File: src/rtl/wb_arbiter_if.sv
// rtl/wb_arbiter_if.sv - write-back arbiter bus bundle (pipeline, long-latency unit, regfile, scoreboard)
interface wb_arbiter_if;
  logic        pipe_wr_en;
  logic [4:0]  pipe_dest_addr;
  logic [31:0] pipe_wr_data;
  logic        issue_en;
  logic [4:0]  issue_dest;
  logic        lu_valid;
  logic [4:0]  lu_dest;
  logic [31:0] lu_data;
  logic        lu_ready;
  logic        rf_wr_en;
  logic [4:0]  rf_dest_addr;
  logic [31:0] rf_wr_data;
  logic [31:0] pending;

  // Upstream side: pipeline, decode and long-latency unit drive; observe regfile write and scoreboard
  modport master (
    output pipe_wr_en, pipe_dest_addr, pipe_wr_data,
    output issue_en, issue_dest,
    output lu_valid, lu_dest, lu_data,
    input  lu_ready,
    input  rf_wr_en, rf_dest_addr, rf_wr_data,
    input  pending
  );

  // Arbiter side
  modport slave (
    input  pipe_wr_en, pipe_dest_addr, pipe_wr_data,
    input  issue_en, issue_dest,
    input  lu_valid, lu_dest, lu_data,
    output lu_ready,
    output rf_wr_en, rf_dest_addr, rf_wr_data,
    output pending
  );
endinterface

File: src/rtl/wb_arbiter.sv
// rtl/wb_arbiter.sv - merges pipeline and long-latency results onto one registered regfile write port
module wb_arbiter #(
  parameter int DEPTH = 2
) (
  input logic         clk,
  input logic         nrst,
  wb_arbiter_if.slave bus
);

  localparam int AW = (DEPTH > 1) ? $clog2(DEPTH) : 1;
  localparam logic [AW:0] PTR_ONE = 1;

  // Pointers carry one extra wrap bit so full and empty are distinguishable
  logic [AW:0]  wr_ptr;
  logic [AW:0]  rd_ptr;
  logic [4:0]   mem_dest [DEPTH];
  logic [31:0]  mem_data [DEPTH];

  logic         full;
  logic         empty;
  logic         push;
  logic         pop;
  logic [4:0]   head_dest;
  logic [31:0]  head_data;

  logic         rf_wr_en_q;
  logic [4:0]   rf_dest_q;
  logic [31:0]  rf_data_q;
  logic [31:0]  pending_q;
  logic [31:0]  pending_d;

  assign full      = (wr_ptr[AW] != rd_ptr[AW]) && (wr_ptr[AW-1:0] == rd_ptr[AW-1:0]);
  assign empty     = (wr_ptr == rd_ptr);
  assign push      = bus.lu_valid && !full;
  // The pipeline is never stalled, so the FIFO head only drains on idle pipeline cycles
  assign pop       = !bus.pipe_wr_en && !empty;
  assign head_dest = mem_dest[rd_ptr[AW-1:0]];
  assign head_data = mem_data[rd_ptr[AW-1:0]];

  assign bus.lu_ready     = !full;
  assign bus.rf_wr_en     = rf_wr_en_q;
  assign bus.rf_dest_addr = rf_dest_q;
  assign bus.rf_wr_data   = rf_data_q;
  assign bus.pending      = pending_q;

  // FIFO storage; entries are only meaningful between the pointers, so no reset is needed
  always_ff @(posedge clk) begin
    if (push) begin
      mem_dest[wr_ptr[AW-1:0]] <= bus.lu_dest;
      mem_data[wr_ptr[AW-1:0]] <= bus.lu_data;
    end
  end

  // FIFO pointer advance on push and pop
  always_ff @(posedge clk or negedge nrst) begin
    if (!nrst) begin
      wr_ptr <= '0;
      rd_ptr <= '0;
    end else begin
      if (push) wr_ptr <= wr_ptr + PTR_ONE;
      if (pop)  rd_ptr <= rd_ptr + PTR_ONE;
    end
  end

  // Registered regfile write: pipeline first, then FIFO head; x0 writes are suppressed
  always_ff @(posedge clk or negedge nrst) begin
    if (!nrst) begin
      rf_wr_en_q <= 1'b0;
      rf_dest_q  <= '0;
      rf_data_q  <= '0;
    end else if (bus.pipe_wr_en) begin
      rf_wr_en_q <= (bus.pipe_dest_addr != 5'd0);
      rf_dest_q  <= bus.pipe_dest_addr;
      rf_data_q  <= bus.pipe_wr_data;
    end else if (pop) begin
      rf_wr_en_q <= (head_dest != 5'd0);
      rf_dest_q  <= head_dest;
      rf_data_q  <= head_data;
    end else begin
      rf_wr_en_q <= 1'b0;
    end
  end

  // Scoreboard next state: clear on pop, then set on issue so a same-index set wins
  always_comb begin
    pending_d = pending_q;
    if (pop) pending_d[head_dest] = 1'b0;
    if (bus.issue_en && (bus.issue_dest != 5'd0)) pending_d[bus.issue_dest] = 1'b1;
    pending_d[0] = 1'b0;
  end

  // Scoreboard register
  always_ff @(posedge clk or negedge nrst) begin
    if (!nrst) pending_q <= '0;
    else       pending_q <= pending_d;
  end

endmodule

File: src/flat_wrapper.sv
// flat-port wrapper written by rule: the top's interface ports become plain ports
module wb_arbiter_flat 
#(
  parameter int DEPTH = 2
)
  (clk, nrst, bus_pipe_wr_en, bus_pipe_dest_addr, bus_pipe_wr_data, bus_issue_en, bus_issue_dest, bus_lu_valid, bus_lu_dest, bus_lu_data, bus_lu_ready, bus_rf_wr_en, bus_rf_dest_addr, bus_rf_wr_data, bus_pending);
  wb_arbiter_if bus_i ();
  input logic clk;
  input logic nrst;
  input wire logic [$bits(bus_i.pipe_wr_en)-1:0] bus_pipe_wr_en;
  input wire logic [$bits(bus_i.pipe_dest_addr)-1:0] bus_pipe_dest_addr;
  input wire logic [$bits(bus_i.pipe_wr_data)-1:0] bus_pipe_wr_data;
  input wire logic [$bits(bus_i.issue_en)-1:0] bus_issue_en;
  input wire logic [$bits(bus_i.issue_dest)-1:0] bus_issue_dest;
  input wire logic [$bits(bus_i.lu_valid)-1:0] bus_lu_valid;
  input wire logic [$bits(bus_i.lu_dest)-1:0] bus_lu_dest;
  input wire logic [$bits(bus_i.lu_data)-1:0] bus_lu_data;
  output wire logic [$bits(bus_i.lu_ready)-1:0] bus_lu_ready;
  output wire logic [$bits(bus_i.rf_wr_en)-1:0] bus_rf_wr_en;
  output wire logic [$bits(bus_i.rf_dest_addr)-1:0] bus_rf_dest_addr;
  output wire logic [$bits(bus_i.rf_wr_data)-1:0] bus_rf_wr_data;
  output wire logic [$bits(bus_i.pending)-1:0] bus_pending;
  assign bus_i.pipe_wr_en = bus_pipe_wr_en;
  assign bus_i.pipe_dest_addr = bus_pipe_dest_addr;
  assign bus_i.pipe_wr_data = bus_pipe_wr_data;
  assign bus_i.issue_en = bus_issue_en;
  assign bus_i.issue_dest = bus_issue_dest;
  assign bus_i.lu_valid = bus_lu_valid;
  assign bus_i.lu_dest = bus_lu_dest;
  assign bus_i.lu_data = bus_lu_data;
  assign bus_lu_ready = bus_i.lu_ready;
  assign bus_rf_wr_en = bus_i.rf_wr_en;
  assign bus_rf_dest_addr = bus_i.rf_dest_addr;
  assign bus_rf_wr_data = bus_i.rf_wr_data;
  assign bus_pending = bus_i.pending;
  wb_arbiter #(.DEPTH(DEPTH)) u_core (.clk(clk), .nrst(nrst), .bus(bus_i));
endmodule
File: config.mk
export PLATFORM = ihp-sg13g2
export DESIGN_NAME = wb_arbiter_flat
export DESIGN_NICKNAME = d
export VERILOG_FILES = /design/src/rtl/wb_arbiter_if.sv /design/src/rtl/wb_arbiter.sv /design/src/flat_wrapper.sv
export SDC_FILE = /design/constraint.sdc
export NUM_CORES = 1
export LEC_CHECK = 0
export BUFFER_PORTS_ARGS = -buffer_cell sg13g2_buf_2
export CORE_ASPECT_RATIO = 1.4
export CORE_MARGIN = 24
export CORE_UTILIZATION = 33
export DETAILED_ROUTE_END_ITERATION = 10
export REMOVE_ABC_BUFFERS = 1
export SETUP_SLACK_MARGIN = 0.4
export SLEW_MARGIN = 20
export SYNTH_ARGS = -nofsm -noshare
export SYNTH_HDL_FRONTEND = slang
export SYNTH_SLANG_ARGS = --single-unit
File: constraint.sdc
create_clock -name clk -period 2.01 [get_ports clk]
set_input_delay 0.402 -clock clk [delete_from_list [all_inputs] [get_ports clk]]
set_output_delay 0.402 -clock clk [all_outputs]
set_load 0.03 [all_outputs]
Yosys cells after proc, flatten, opt, wreduce, memory -nomap -nowiden
Memories as Yosys holds them, arrays and structs flattened. Index checks and enable logic that the tools add are counted.

Bits in registers: 73. Bits in writable memories: 74. Input port bits: 84. Memories: 2.

Add/subtract/negate cells: 2. Magnitude comparators: 4. Eq/ne operators: 3. Multiplexer cells: 14. Bitwise logic cells: 3. Reduce and logical (&&, ||, !) cells: 13.

Memory list: u_core.mem_data (words 2, width 32, read ports 1, clocked after memory_dff 0, write ports 1, line wb_arbiter.sv:17) `logic [31:0] mem_data [DEPTH];`; u_core.mem_dest (words 2, width 5, read ports 1, clocked after memory_dff 0, write ports 1, line wb_arbiter.sv:16) `logic [4:0] mem_dest [DEPTH];`.

Operators with widths (count): $mux 32 (4); $and 32x32->32 (1); $not 32->32 (1); $or 32x32->32 (1); $reduce_bool 5->1 (3); $lt 5x6->1 const B (2); $demux 1 s5 (2); $ge 5x1->1 const B (2); $mux 5 (2); $logic_and 1x1->1 (6); $mux 1 (6); $add 2x1->2 const B (2); $logic_not 1->1 (3); $eq 2x2->1 (1); $reduce_bool 2->1 (1); $eq 1x1->1 (1); $ne 1x1->1 (1).

Longest topological paths before layout
Gate-level depths: netlist of run 1. An unclocked memory read counts as a cell.

Word-level depth: 10. Mapped depth: 8.

Worst setup path after synthesis of run 1
OpenSTA, ideal clock, no wires.

Kind: input to register. From: in bus_pipe_wr_en. To: reg u_core.rf_data_q[0] (netlist: u_core.bus.rf_wr_data[0]). Library setup time: 0.122 ns. Data arrival time: 1.078 ns. Setup slack: 0.809 ns. Stages: 6. Buffers on the path: 3. Path through: buf_1 inv_1 and3_1 buf_4 buf_8 mux2_1.

Cells in the longest elaborated chain, start to end: 3.

RTL lines: start: declaration (line flat_wrapper.sv:10) `input wire logic [$bits(bus_i.pipe_wr_en)-1:0] bus_pipe_wr_en;`; $logic_not 1->1 (line wb_arbiter.sv:36) `assign pop = !bus.pipe_wr_en && !empty;`; $logic_and 1x1->1 (line wb_arbiter.sv:36); $reduce_bool 2->1 (no line); end signal: assignment (line wb_arbiter.sv:74) `rf_data_q <= bus.pipe_wr_data;`; end signal: assignment (line wb_arbiter.sv:78) `rf_data_q <= head_data;`; end: declaration (line wb_arbiter.sv:28) `logic [31:0] rf_data_q;`.

Several ways; a longest one is shown, not always the timed one. A chain may end at the register's enable or synchronous reset.

Worst setup path in the final report of run 1
From: reg u_core.wr_ptr[1]. To: out bus_lu_ready.

Cells in the longest elaborated chain, start to end: 3.

RTL lines: start: declaration (line wb_arbiter.sv:14) `logic [AW:0] wr_ptr;`; start signal: assignment (line wb_arbiter.sv:60) `if (push) wr_ptr <= wr_ptr + PTR_ONE;`; $ne 1x1->1 (line wb_arbiter.sv:32) `assign full = (wr_ptr[AW] != rd_ptr[AW]) && (wr_ptr[AW-1:0] == rd_ptr[AW-1:0]);`; $logic_and 1x1->1 (line wb_arbiter.sv:32); $logic_not 1->1 (line wb_arbiter.sv:40) `assign bus.lu_ready = !full;`; end: declaration (line flat_wrapper.sv:18) `output wire logic [$bits(bus_i.lu_ready)-1:0] bus_lu_ready;`.

Every way passes these cells.

==> qor.yml, run 1 <==
outcome:
  status: "finished with violations"
  violations: "fanout limit"
power_and_ir_drop:
  p_seq_share_pct: 45.5
  p_switching_uw: 3630
  leakagePower_uw: 1.44
  p_comb_share_pct: 29.7
  p_int_uw: 10200
  p_sw_share_pct: 26.3
  p_clk_share_pct: 24.8
  p_per_area_nw_per_um2: 859
  ir_worst_vdd_uv: 7580
logic_synthesis:
  synthCells: 617
  syn-cell-area_um2: 12700
  synth_comb_area_leader: "multiplexers"
  synth_cell_types: 34
  synth.area.mux_share_pct: 15.6
  ys_seq_area_share_pct: 56.9
  synth-simple-area-share_pct: 10.8
  synth_compound_area_share_pct: 9.80
  avgSynthCellArea_um2: 20.5
  ys_warn_count: 1
  synth_xor_xnor_area_share_pct: 0.803
  ys_ff_latch: 147
sta:
  tns_ns: 0
  fmax_ghz: 0.659
  fin_crit_ns: 1.52
  relSlewSlack_pct: 78.5
  drv_fanout: 1
  period_share_pct: 75.5
  rsz0062_at_grt: "no"
  finalHoldViolCount: 0
  drv_slew: 0
  clock_skew_ns: 0.0120
  setup_viol: 0
  max_slew.worst_pin.slew_ns: 0.539
placed_design:
  hpwl_mm: 21.6
  dp_cells: 858
  gp_congestion: 0.531
  io_buffers: 153
  placed_area_um2: 14400
critical_path:
  cp.arrival_ns: 1.12
  cp.required_ns: 1.61
  crit_type: "reg -> out"
  rr_endpoint: "u_core.bus.pending[2]$_DFF_PN0_"
  critPathCaptureType: "primary output"
  path_max_fanout: 7
  reg2reg_slack_ns: 0.53
  startpoint: "u_core.wr_ptr[1]$_DFFE_PN0P_"
  rr_startpoint: "u_core.rd_ptr[0]$_DFFE_PN0P_"
  ff2ff_path_depth: 7
  startpoint_type: "flip-flop"
cells_and_area:
  nets: 997
  final_layout_size_suffix_gt1_share_pct: 24.7
  fillers: 2267
  final_cells: 924
  antenna_cells: 0
  stdcell_area_um2: 16100
  final_cell_mix: "buf_2, dfrbpq_1, mux2_1, tiehi, o21ai_1"
  final_common_cell: "buf_2"
  area_growth_pct: 26.9
drt:
  drt-pass1-iter-count: 4
  drt_iter0_markers: 269
  wirelength_mm: 27.4
  vias: 5280
  wl_per_cell_um: 29.7
  drc: 0
  ant_nets: 0
  vias_per_cell: 5.71
job:
  cap_violations: 0
cts:
  clk_latency_ns: 0.38
  cts.sinks: 147
  cts-buffers-inserted: 49
  cts_buffer_depth: 3
  cts.clk_slew.worst_paths_ns: 0.03
  cts_tree: "done"
  htree_num_levels: 5
  cts_root_buf: "buf_8"
floorplanning:
  die_h_um: 280
  pin_count: 155
  die_area_um2: 59700
  num_rows: 60
  core_um2: 37400
  tap_cells: 0
  die-width_um: 214
  initial_core_util_pct: 33.8
hold_path:
  min_delay_path_depth: 3
  hold_path_end: "u_core.bus.rf_dest_addr[3]$_DFFE_PN0P_"
  hp-start: "bus_pipe_dest_addr[3]"
  hold_path_class: "in -> reg"
global_routing:
  grt_pass1_vias: 5722
  grt_max_degree: 17
  grt_usage_pct: 6.22
  antenna_found_initial: 0
  grt_pass1_wl_mm: 40.7
  gr-total-overflow: 0
-- layer usage --
layer,global-route usage [%],part of all wire (%),wire [um]
Metal3,10.1,46,12500
Metal5,0,0,0
Metal2,15.3,52,14200
Metal4,0.0745,2.5,696
-- worst max-delay path: stages (launching register included) --
cell and delay (ns):
dfrbpq_1 0.20, xnor2_1 0.24, nand2b_2 0.17, buf_2 0.14
-- final cells by class --
| class | instances | area [um^2] | share of cell area (%) |
|---|---|---|---|
| clock buffer | 49 | 1500 | 9.36 |
| clock inverter | 13 | 70.8 | 0.440 |
| inverter | 26 | 142 | 0.881 |
| multi-input combinational | 395 | 4680 | 29.1 |
| sequential | 147 | 7200 | 44.8 |
| tie | 75 | 544 | 3.39 |
| timing repair buffer | 219 | 1920 | 12.0 |
-- per-stage QoR --
step	utilization (%)	power, uW	hold slack (ns)	setup slack, ns
3_3_place_gp	38.5	10300	0.282	0.393
6_report	42.9	13800	0.226	0.493
5_1_grt	42.9	14500	0.197	0.405
2_1_floorplan	-	9140	0.268	-1.04
3_5_place_dp	38.5	10400	0.281	0.385
4_1_cts	42.8	13900	0.199	0.400
-- power groups by stage --
| stage | Clock, uW | Sequential [uW] | Combinational [uW] |
|---|---|---|---|
| after global placement | 0 | 6300 | 4020 |
| final | 3420 | 6280 | 4090 |
| after detailed placement | 0 | 6320 | 4080 |
| after CTS | 3470 | 6300 | 4100 |
| after global routing | 3620 | 6410 | 4470 |
| after floorplan | 0 | 6750 | 2390 |
-- kinds of logic (layout without fill, tap and decap cells) --
| family | after synthesis | in the layout |
|---|---|---|
| other | 2 | 75 |
| multiplexers | 109 | 109 |
| flip-flops | 147 | 147 |
| AO/OA/AOI/OAI | 126 | 126 |
| AND/OR/NAND/NOR | 153 | 153 |
| XOR/XNOR | 7 | 7 |
| buffers and inverters | 73 | 307 |
-- how the worst max path moves through the flow --
stage / to / slack (ns) / cells after the start
3_5_place_dp: u_core.bus.rf_wr_data[6]$_DFFE_PN0P_ / 0.39 / 9
5_1_grt: bus_lu_ready / 0.40 / 3
6_report: bus_lu_ready / 0.49 / 3
3_3_place_gp: u_core.mem_data[1][0]$_DFFE_PP_ / 0.39 / 5
4_1_cts: u_core.mem_data[1][0]$_DFFE_PP_ / 0.40 / 5
2_1_floorplan: u_core.mem_data[1][0]$_DFFE_PP_ / -1.04 / 4
-- sequential cells by signal (all words and copies together), names as in the netlist --
register	flops
u_core.bus.pending	31
u_core.bus.rf_dest_addr	5
u_core.bus.rf_wr_data	32
u_core.bus.rf_wr_en	1
u_core.mem_data	64
u_core.mem_dest	10
u_core.rd_ptr	2
u_core.wr_ptr	2
-- what timing repair did --
action,CTS,global route
setup buffers,1,3
endpoints found under the hold margin,0,0
endpoints found under the setup margin,8,105
pin swaps,1,4
resized for setup,1,11
cloned,0,0
hold buffers,0,0
-- synth_stat cells --
cell      instances  share of area (%)
nor2b_1          36                2.6
nand4_1          11               0.95
and2_1           11               0.79
a21o_1           14                1.4
nand3b_1          2               0.20
nand2b_2          1               0.11
xor2_1            1               0.11
nor3_1           13               0.93
nor2b_2           1               0.10
or2_1             1              0.072
buf_16            3                1.1
or3_1             1               0.10
mux2_1          109                 16
a221oi_1          4               0.46
inv_1            26                1.1
buf_1            22                1.3
and3_1            1               0.10
nor4_1            4               0.34
buf_8             7                1.3
or4_1             2               0.23
tielo             1              0.057
tiehi             1              0.057
buf_4             4               0.46
a22oi_1          14                1.2
nand3_1           6               0.43
dfrbpq_1        147                 57
a21oi_1          38                2.7
buf_2            11               0.79
xnor2_1           6               0.69
and4_1            1               0.11
nand2b_1         10               0.72
nor2_1           11               0.63
o21ai_1          56                4.0
nand2_1          41                2.4
Note: power is estimated with default switching activity, not from simulation.
==> run 2, diff against run 1 <==
- clock period: 2.01 -> 1.3 ns (I/O delays scaled with it)
==> qor.yml, run 2 (same netlist as run 1, synthesis figures left out) <==
outcome:
  status: "finished with violations"  # unchanged
  violations: "fanout limit"  # unchanged
cts:
  cts.clk_slew.worst_paths_ns: 0.03  # about the same
  clk_latency_ns: 0.38  # about the same
  cts-buffers-inserted: 49  # unchanged
  cts_buffer_depth: 3  # unchanged
  cts_tree: "done"  # unchanged
  cts_root_buf: "buf_8"  # unchanged
  htree_num_levels: 5  # unchanged
  cts.sinks: 147  # unchanged
cells_and_area:
  area_growth_pct: 54.2  # was 26.9%
  utilization_pct: 52.1  # was 42.9%
  final_common_cell: "buf_8"  # was buf_2
  antenna_cells: 0  # unchanged
  final_cell_mix: "buf_8, buf_1, buf_2, mux2_1"  # was buf_2, dfrbpq_1, mux2_1, tiehi, o21ai_1
  stdcell_area_um2: 19500  # was 16100 um^2
  nets: 1131  # was 997
  largest_reg_flops: 64  # unchanged
  final_layout_size_suffix_gt1_share_pct: 35.4  # was 24.7%
drt:
  wl_metal2_mm: 16.7  # was 14.2 mm
  vias_per_cell: 5.38  # was 5.71
  metal4_length_um: 522  # was 696 um
  drt-pass1-iter-count: 4  # unchanged
  drc: 0  # unchanged
  wirelength_mm: 29.9  # was 27.4 mm
  wl_per_cell_um: 28.3  # was 29.7 um
  wl_metal3_mm: 12.7  # was 12.5 mm
  vias: 5691  # was 5280
  ant_nets: 0  # unchanged
  drt_iter0_markers: 294  # was 269
floorplanning:
  die_area_um2: 59700  # unchanged
  num_rows: 60  # unchanged
  die_h_um: 280  # unchanged
  tap_cells: 0  # unchanged
  pin_count: 155  # unchanged
  die-width_um: 214  # unchanged
  initial_core_util_pct: 33.8  # unchanged
  core_um2: 37400  # unchanged
critical_path:
  cp-endpoint: "bus_lu_ready"  # unchanged
  path_max_fanout: 4  # was 7
  startpoint_type: "flip-flop"  # unchanged
  ff2ff_path_depth: 9  # was 7
  startpoint: "u_core.rd_ptr[0]$_DFFE_PN0P_"  # was u_core.wr_ptr[1]$_DFFE_PN0P_
  rr_endpoint: "u_core.bus.rf_wr_data[6]$_DFFE_PN0P_"  # was u_core.bus.pending[2]$_DFF_PN0_
  cp.arrival_ns: 0.99  # was 1.12 ns
  rr_startpoint: "u_core.rd_ptr[0]$_DFFE_PN0P_"  # unchanged
  critPathCaptureType: "primary output"  # unchanged
  cp.required_ns: 1.04  # was 1.61 ns
  crit_type: "reg -> out"  # unchanged
  reg2reg_slack_ns: 0.06  # was 0.53 ns
sta:
  drv_fanout: 1  # unchanged
  max_slew.worst_pin.slew_ns: 0.316  # was 0.539 ns
  setup_viol: 0  # unchanged
  worst_hold_slack_ns: 0.0768  # was 0.226 ns
  clock_skew_ns: 0.0225  # was 0.0120 ns
  finalHoldViolCount: 0  # unchanged
  drv_slew: 0  # unchanged
  fin_ws_ns: 0.0479  # was 0.493 ns
  rsz0062_at_grt: "yes"  # was no
  relSlewSlack_pct: 87.4  # was 78.5%
  period_share_pct: 96.3
  fin_crit_ns: 1.25
  fmax_ghz: 0.799
hold_path:
  min_delay_path_depth: 2  # was 3
  hold_path_class: "in -> reg"  # unchanged
global_routing:
  antenna_found_initial: 0  # unchanged
  grt_max_degree: 17  # unchanged
  grt_pass1_vias: 6081  # was 5722
  grt_pass1_wl_mm: 43.9  # was 40.7 mm
  grt_usage_pct: 6.64  # was 6.22%
  gr-total-overflow: 0  # unchanged
placed_design:
  placed_area_um2: 14800  # was 14400 um^2
  io_buffers: 153  # unchanged
  hpwl_mm: 21.9  # was 21.6 mm
  gp_congestion: 0.528  # was 0.531
  pre_cts_slack_ns: -0.233  # was 0.385 ns
power_and_ir_drop:
  ir_worst_vdd_uv: 39900  # was 7580 uV
  p_switching_uw: 6460  # was 3630 uW
  p_seq_share_pct: 38.9  # was 45.5%
  p_comb_share_pct: 40.7  # was 29.7%
  total_power_uw: 25800  # was 13800 uW
  p_clk_share_pct: 20.5  # was 24.8%
  p_int_uw: 19400  # was 10200 uW
  leakagePower_uw: 1.32  # was 1.44 uW
  p_sw_share_pct: 25.0  # was 26.3%
  p_per_area_nw_per_um2: 1320  # was 859 nW/um^2
job:
  cap_violations: 0  # unchanged
run 2: cell count changes in the layout (fill, tap and decap cells not counted), moves of 19 or more:
cell and delta:
buf_1 +76, buf_16 +19, buf_2 -64, buf_8 +99
dfrbpq_1 -72, dfrbpq_2 +72
run 2: layer usage:
| layer | track usage [%] | part of all wire, % |
|---|---|---|
| Metal5 | 0 | 0 |
| Metal4 | 0.0149 | 1.7 |
| Metal3 | 10.3 | 42 |
| Metal2 | 17.0 | 56 |
run 2: what timing repair did:
action                     in CTS  in global routing
gates cloned                    0                  0
resized for setup             297                 38
hold endpoints to repair        0                  1
hold buffers                    0                  1
setup buffers                  92                 25
setup endpoints to repair     216                217
pin swaps                      25                 32
run 2: power by group through the flow:
stage	Clock (uW)	Sequential (uW)	Combinational, uW
after CTS	5320	10000	9550
final	5290	10000	10500
after global placement	0	9730	6660
after global routing	5580	10200	11200
after detailed placement	0	9750	6760
after floorplan	0	10400	3690
run 2: per-stage QoR:
step           std cells  setup TNS [ns]
2_1_floorplan        643         -185.31
3_3_place_gp         877          -0.367
3_5_place_dp         878           -1.99
4_1_cts             1032               0
5_1_grt             1058          -0.145
6_report            1058               0
run 2: final cells by class:
class | count | area (um^2)
clock buffers | 49 | 1500
clock inverters | 13 | 70.8
fillers | 2024 | 17900
inverters | 26 | 142
multi-input cells | 395 | 4780
flip-flops and latches | 147 | 7330
tie cells | 75 | 544
repair buffers | 353 | 5150
run 2: worst min path at each step:
stage / endpoint / startpoint / slack [ns]
final: u_core.mem_data[1][15]$_DFFE_PP_ / bus_lu_data[15] / 0.08
after global routing: u_core.mem_data[0][7]$_DFFE_PP_ / bus_lu_data[7] / 0.004
after CTS: u_core.bus.rf_dest_addr[2]$_DFFE_PN0P_ / bus_pipe_dest_addr[2] / 0.05
after detailed placement: u_core.wr_ptr[1]$_DFFE_PN0P_ / u_core.wr_ptr[1]$_DFFE_PN0P_ / 0.29
after global placement: u_core.wr_ptr[1]$_DFFE_PN0P_ / u_core.wr_ptr[1]$_DFFE_PN0P_ / 0.29
after floorplan: u_core.rd_ptr[1]$_DFFE_PN0P_ / u_core.rd_ptr[1]$_DFFE_PN0P_ / 0.27
run 2: critical path, stage by stage, from the launching register on:
cell	delay (ns)
dfrbpq_2	0.21
xnor2_1	0.14
buf_1	0.11
nand2b_2	0.06
buf_8	0.10
==> run 3, diff against run 2 <==
- CELL_PAD_IN_SITES_DETAIL_PLACEMENT: unset -> 1
- CELL_PAD_IN_SITES_GLOBAL_PLACEMENT: unset -> 1
- CTS_CLUSTER_SIZE: unset -> 7
- PLACE_DENSITY_LB_ADDON: unset -> 0.1
==> qor.yml, run 3 (same netlist as run 1, synthesis figures left out) <==
cells_and_area:
  final_cells: 1055  # was 1058
  area_growth_pct: 53.8  # was 54.2%
  final_common_cell: "buf_8"  # unchanged
  final_cell_mix: "buf_8, buf_1, buf_2, mux2_1"  # unchanged
  stdcell_area_um2: 19500  # about the same
  final_layout_size_suffix_gt1_share_pct: 35.5  # was 35.4%
  nets: 1128  # was 1131
  largest_reg_flops: 64  # unchanged
  antenna_cells: 0  # unchanged
sta:
  drv_fanout: 1  # unchanged
  max_slew.worst_pin.slew_ns: 0.288  # was 0.316 ns
  setup_viol: 0  # unchanged
  period_share_pct: 97.4  # was 96.3%
  drv_slew: 0  # unchanged
  worst_hold_slack_ns: 0.0731  # was 0.0768 ns
  fin_ws_ns: 0.0342  # was 0.0479 ns
  fmax_ghz: 0.790  # was 0.799 GHz
  finalHoldViolCount: 0  # unchanged
  rsz0062_at_grt: "yes"  # unchanged
  relSlewSlack_pct: 88.5  # was 87.4%
  fin_crit_ns: 1.27  # was 1.25 ns
  clock_skew_ns: 0.00537  # was 0.0225 ns
critical_path:
  crit_chain: "xnor2_1, nand2b_2, buf_1, nand3_1, buf_1, buf_2, buf_16, buf_16, mux2_1"  # was xnor2_1, buf_1, nand2b_2, buf_8
  rr_endpoint: "u_core.mem_data[1][24]$_DFFE_PP_"  # was u_core.bus.rf_wr_data[6]$_DFFE_PN0P_
  path_max_fanout: 8  # was 4
  reg2reg_slack_ns: 0.03  # was 0.06 ns
  crit_slowest_cell: "dfrbpq_2"  # unchanged
  cp.required_ns: 1.55  # was 1.04 ns
  path_delay_family: "buffers and inverters"  # unchanged
  crit_buf_inv: 5  # was 2
  critPathCaptureType: "flip-flop"  # was primary output
  rr_startpoint: "u_core.rd_ptr[1]$_DFFE_PN0P_"  # was u_core.rd_ptr[0]$_DFFE_PN0P_
  startpoint_type: "flip-flop"  # unchanged
  ff2ff_path_depth: 9  # unchanged
  crit_type: "reg -> reg"  # was reg -> out
  cp.depth: 9  # was 4
  crit_path_max_incr_delay_ns: 0.19  # was 0.21 ns
  cp.arrival_ns: 1.51  # was 0.99 ns
floorplanning:
  die_h_um: 280  # unchanged
  tap_cells: 0  # unchanged
  die-width_um: 214  # unchanged
  initial_core_util_pct: 33.8  # unchanged
  pin_count: 155  # unchanged
  num_rows: 60  # unchanged
  die_area_um2: 59700  # unchanged
  core_um2: 37400  # unchanged
drt:
  vias_per_cell: 5.48  # was 5.38
  drt_iter0_markers: 246  # was 294
  drc: 0  # unchanged
  ant_nets: 0  # unchanged
  wirelength_mm: 33.1  # was 29.9 mm
  wl_per_cell_um: 31.3  # was 28.3 um
  drt-pass1-iter-count: 4  # unchanged
  vias: 5777  # was 5691
power_and_ir_drop:
  leakagePower_uw: 1.23  # was 1.32 uW
  total_power_uw: 25800  # about the same
  ir_worst_vdd_uv: 18900  # was 39900 uV
  p_per_area_nw_per_um2: 1330  # was 1320 nW/um^2
global_routing:
  grt_usage_pct: 7.32  # was 6.64%
  grt_pass1_wl_mm: 48.4  # was 43.9 mm
  antenna_found_initial: 0  # unchanged
  gr-total-overflow: 0  # unchanged
  grt_max_degree: 17  # unchanged
  grt_pass1_vias: 6327  # was 6081
placed_design:
  placed_area_um2: 14900  # was 14800 um^2
  hpwl_mm: 24.5  # was 21.9 mm
  io_buffers: 153  # unchanged
  pre_cts_slack_ns: -0.0135  # was -0.233 ns
  gp_congestion: 0.525  # was 0.528
  dp_cells: 882  # was 878
cts:
  cts_hold_repair.buffers: 0  # unchanged
  cts.clk_slew.worst_paths_ns: 0.03  # about the same
  cts-buffers-inserted: 49  # unchanged
  cts_buffer_depth: 3  # unchanged
  htree_num_levels: 5  # unchanged
  clk_latency_ns: 0.37  # was 0.38 ns
  cts.sinks: 147  # unchanged
  cts_root_buf: "buf_8"  # unchanged
  cts_tree: "done"  # unchanged
job:
  cap_violations: 0  # unchanged
hold_path:
  min_delay_path_depth: 3  # was 2
  hold_path_end: "u_core.bus.rf_dest_addr[3]$_DFFE_PN0P_"  # was u_core.mem_data[1][15]$_DFFE_PP_
  hp-start: "bus_pipe_dest_addr[3]"  # was bus_lu_data[15]
  hold_path_class: "in -> reg"  # unchanged
outcome:
  violations: "fanout limit"  # unchanged
  status: "finished with violations"  # unchanged
## run 3: power breakdown
group	switching, uW	internal (uW)
Combinational	4080	6380
Sequential	918	9160
Clock	1630	3680
Total	6630	19200
## run 3: area by class of cell
cell class / count / area, um^2
clock inverter: 13 / 70.8
timing repair buffer: 350 / 5110
fill: 2338 / 18000
sequential: 147 / 7330
tie: 75 / 544
clock buffer: 49 / 1500
inverter: 26 / 143
multi-input combinational: 395 / 4760
## run 3: timing repair
action	4_1_cts	5_1_grt
setup buffers	74	37
gates resized for setup	301	25
cloned	0	0
setup endpoints to repair	216	217
pin swaps	36	9
## run 3: tightest hold or removal path, delay by kind of cell
kind                   cells  cell delay (ns)
buffers and inverters      2             0.10
AOI/OAI and AO/OA          1             0.05
## run 3: per-stage QoR
| step | TNS, ns | utilization, % |
|---|---|---|
| detailed placement | -0.0173 | 39.7 |
| global placement | 0 | 39.7 |
| finish | 0 | 52.0 |
| CTS | 0 | 50.7 |
| floorplan | -185.31 | - |
| global route | -0.195 | 52.0 |
## run 3: per-layer routing
layer | global-route usage (%) | routed length, um | share of wire (%) | vias up
Metal2 | 19.9 | 19600 | 59 | 2635
Metal4 | 0.305 | 680 | 2.1 | 0
Metal5 | 0 | 0 | 0 | -
Metal1 | - | - | - | 3056
Metal3 | 10.2 | 12800 | 39 | 86
## run 3: worst max-delay path by stage
stage | startpoint | endpoint | slack, ns
2_1_floorplan | u_core.rd_ptr[0]$_DFFE_PN0P_ | u_core.mem_data[1][0]$_DFFE_PP_ | -1.75
3_3_place_gp | u_core.rd_ptr[0]$_DFFE_PN0P_ | u_core.bus.pending[20]$_DFF_PN0_ | 0.04
3_5_place_dp | u_core.rd_ptr[0]$_DFFE_PN0P_ | u_core.bus.pending[20]$_DFF_PN0_ | -0.01
4_1_cts | u_core.rd_ptr[1]$_DFFE_PN0P_ | u_core.bus.pending[2]$_DFF_PN0_ | 0.1
5_1_grt | u_core.rd_ptr[1]$_DFFE_PN0P_ | u_core.mem_data[1][21]$_DFFE_PP_ | -0.03
6_report | u_core.rd_ptr[1]$_DFFE_PN0P_ | u_core.mem_data[1][24]$_DFFE_PP_ | 0.03
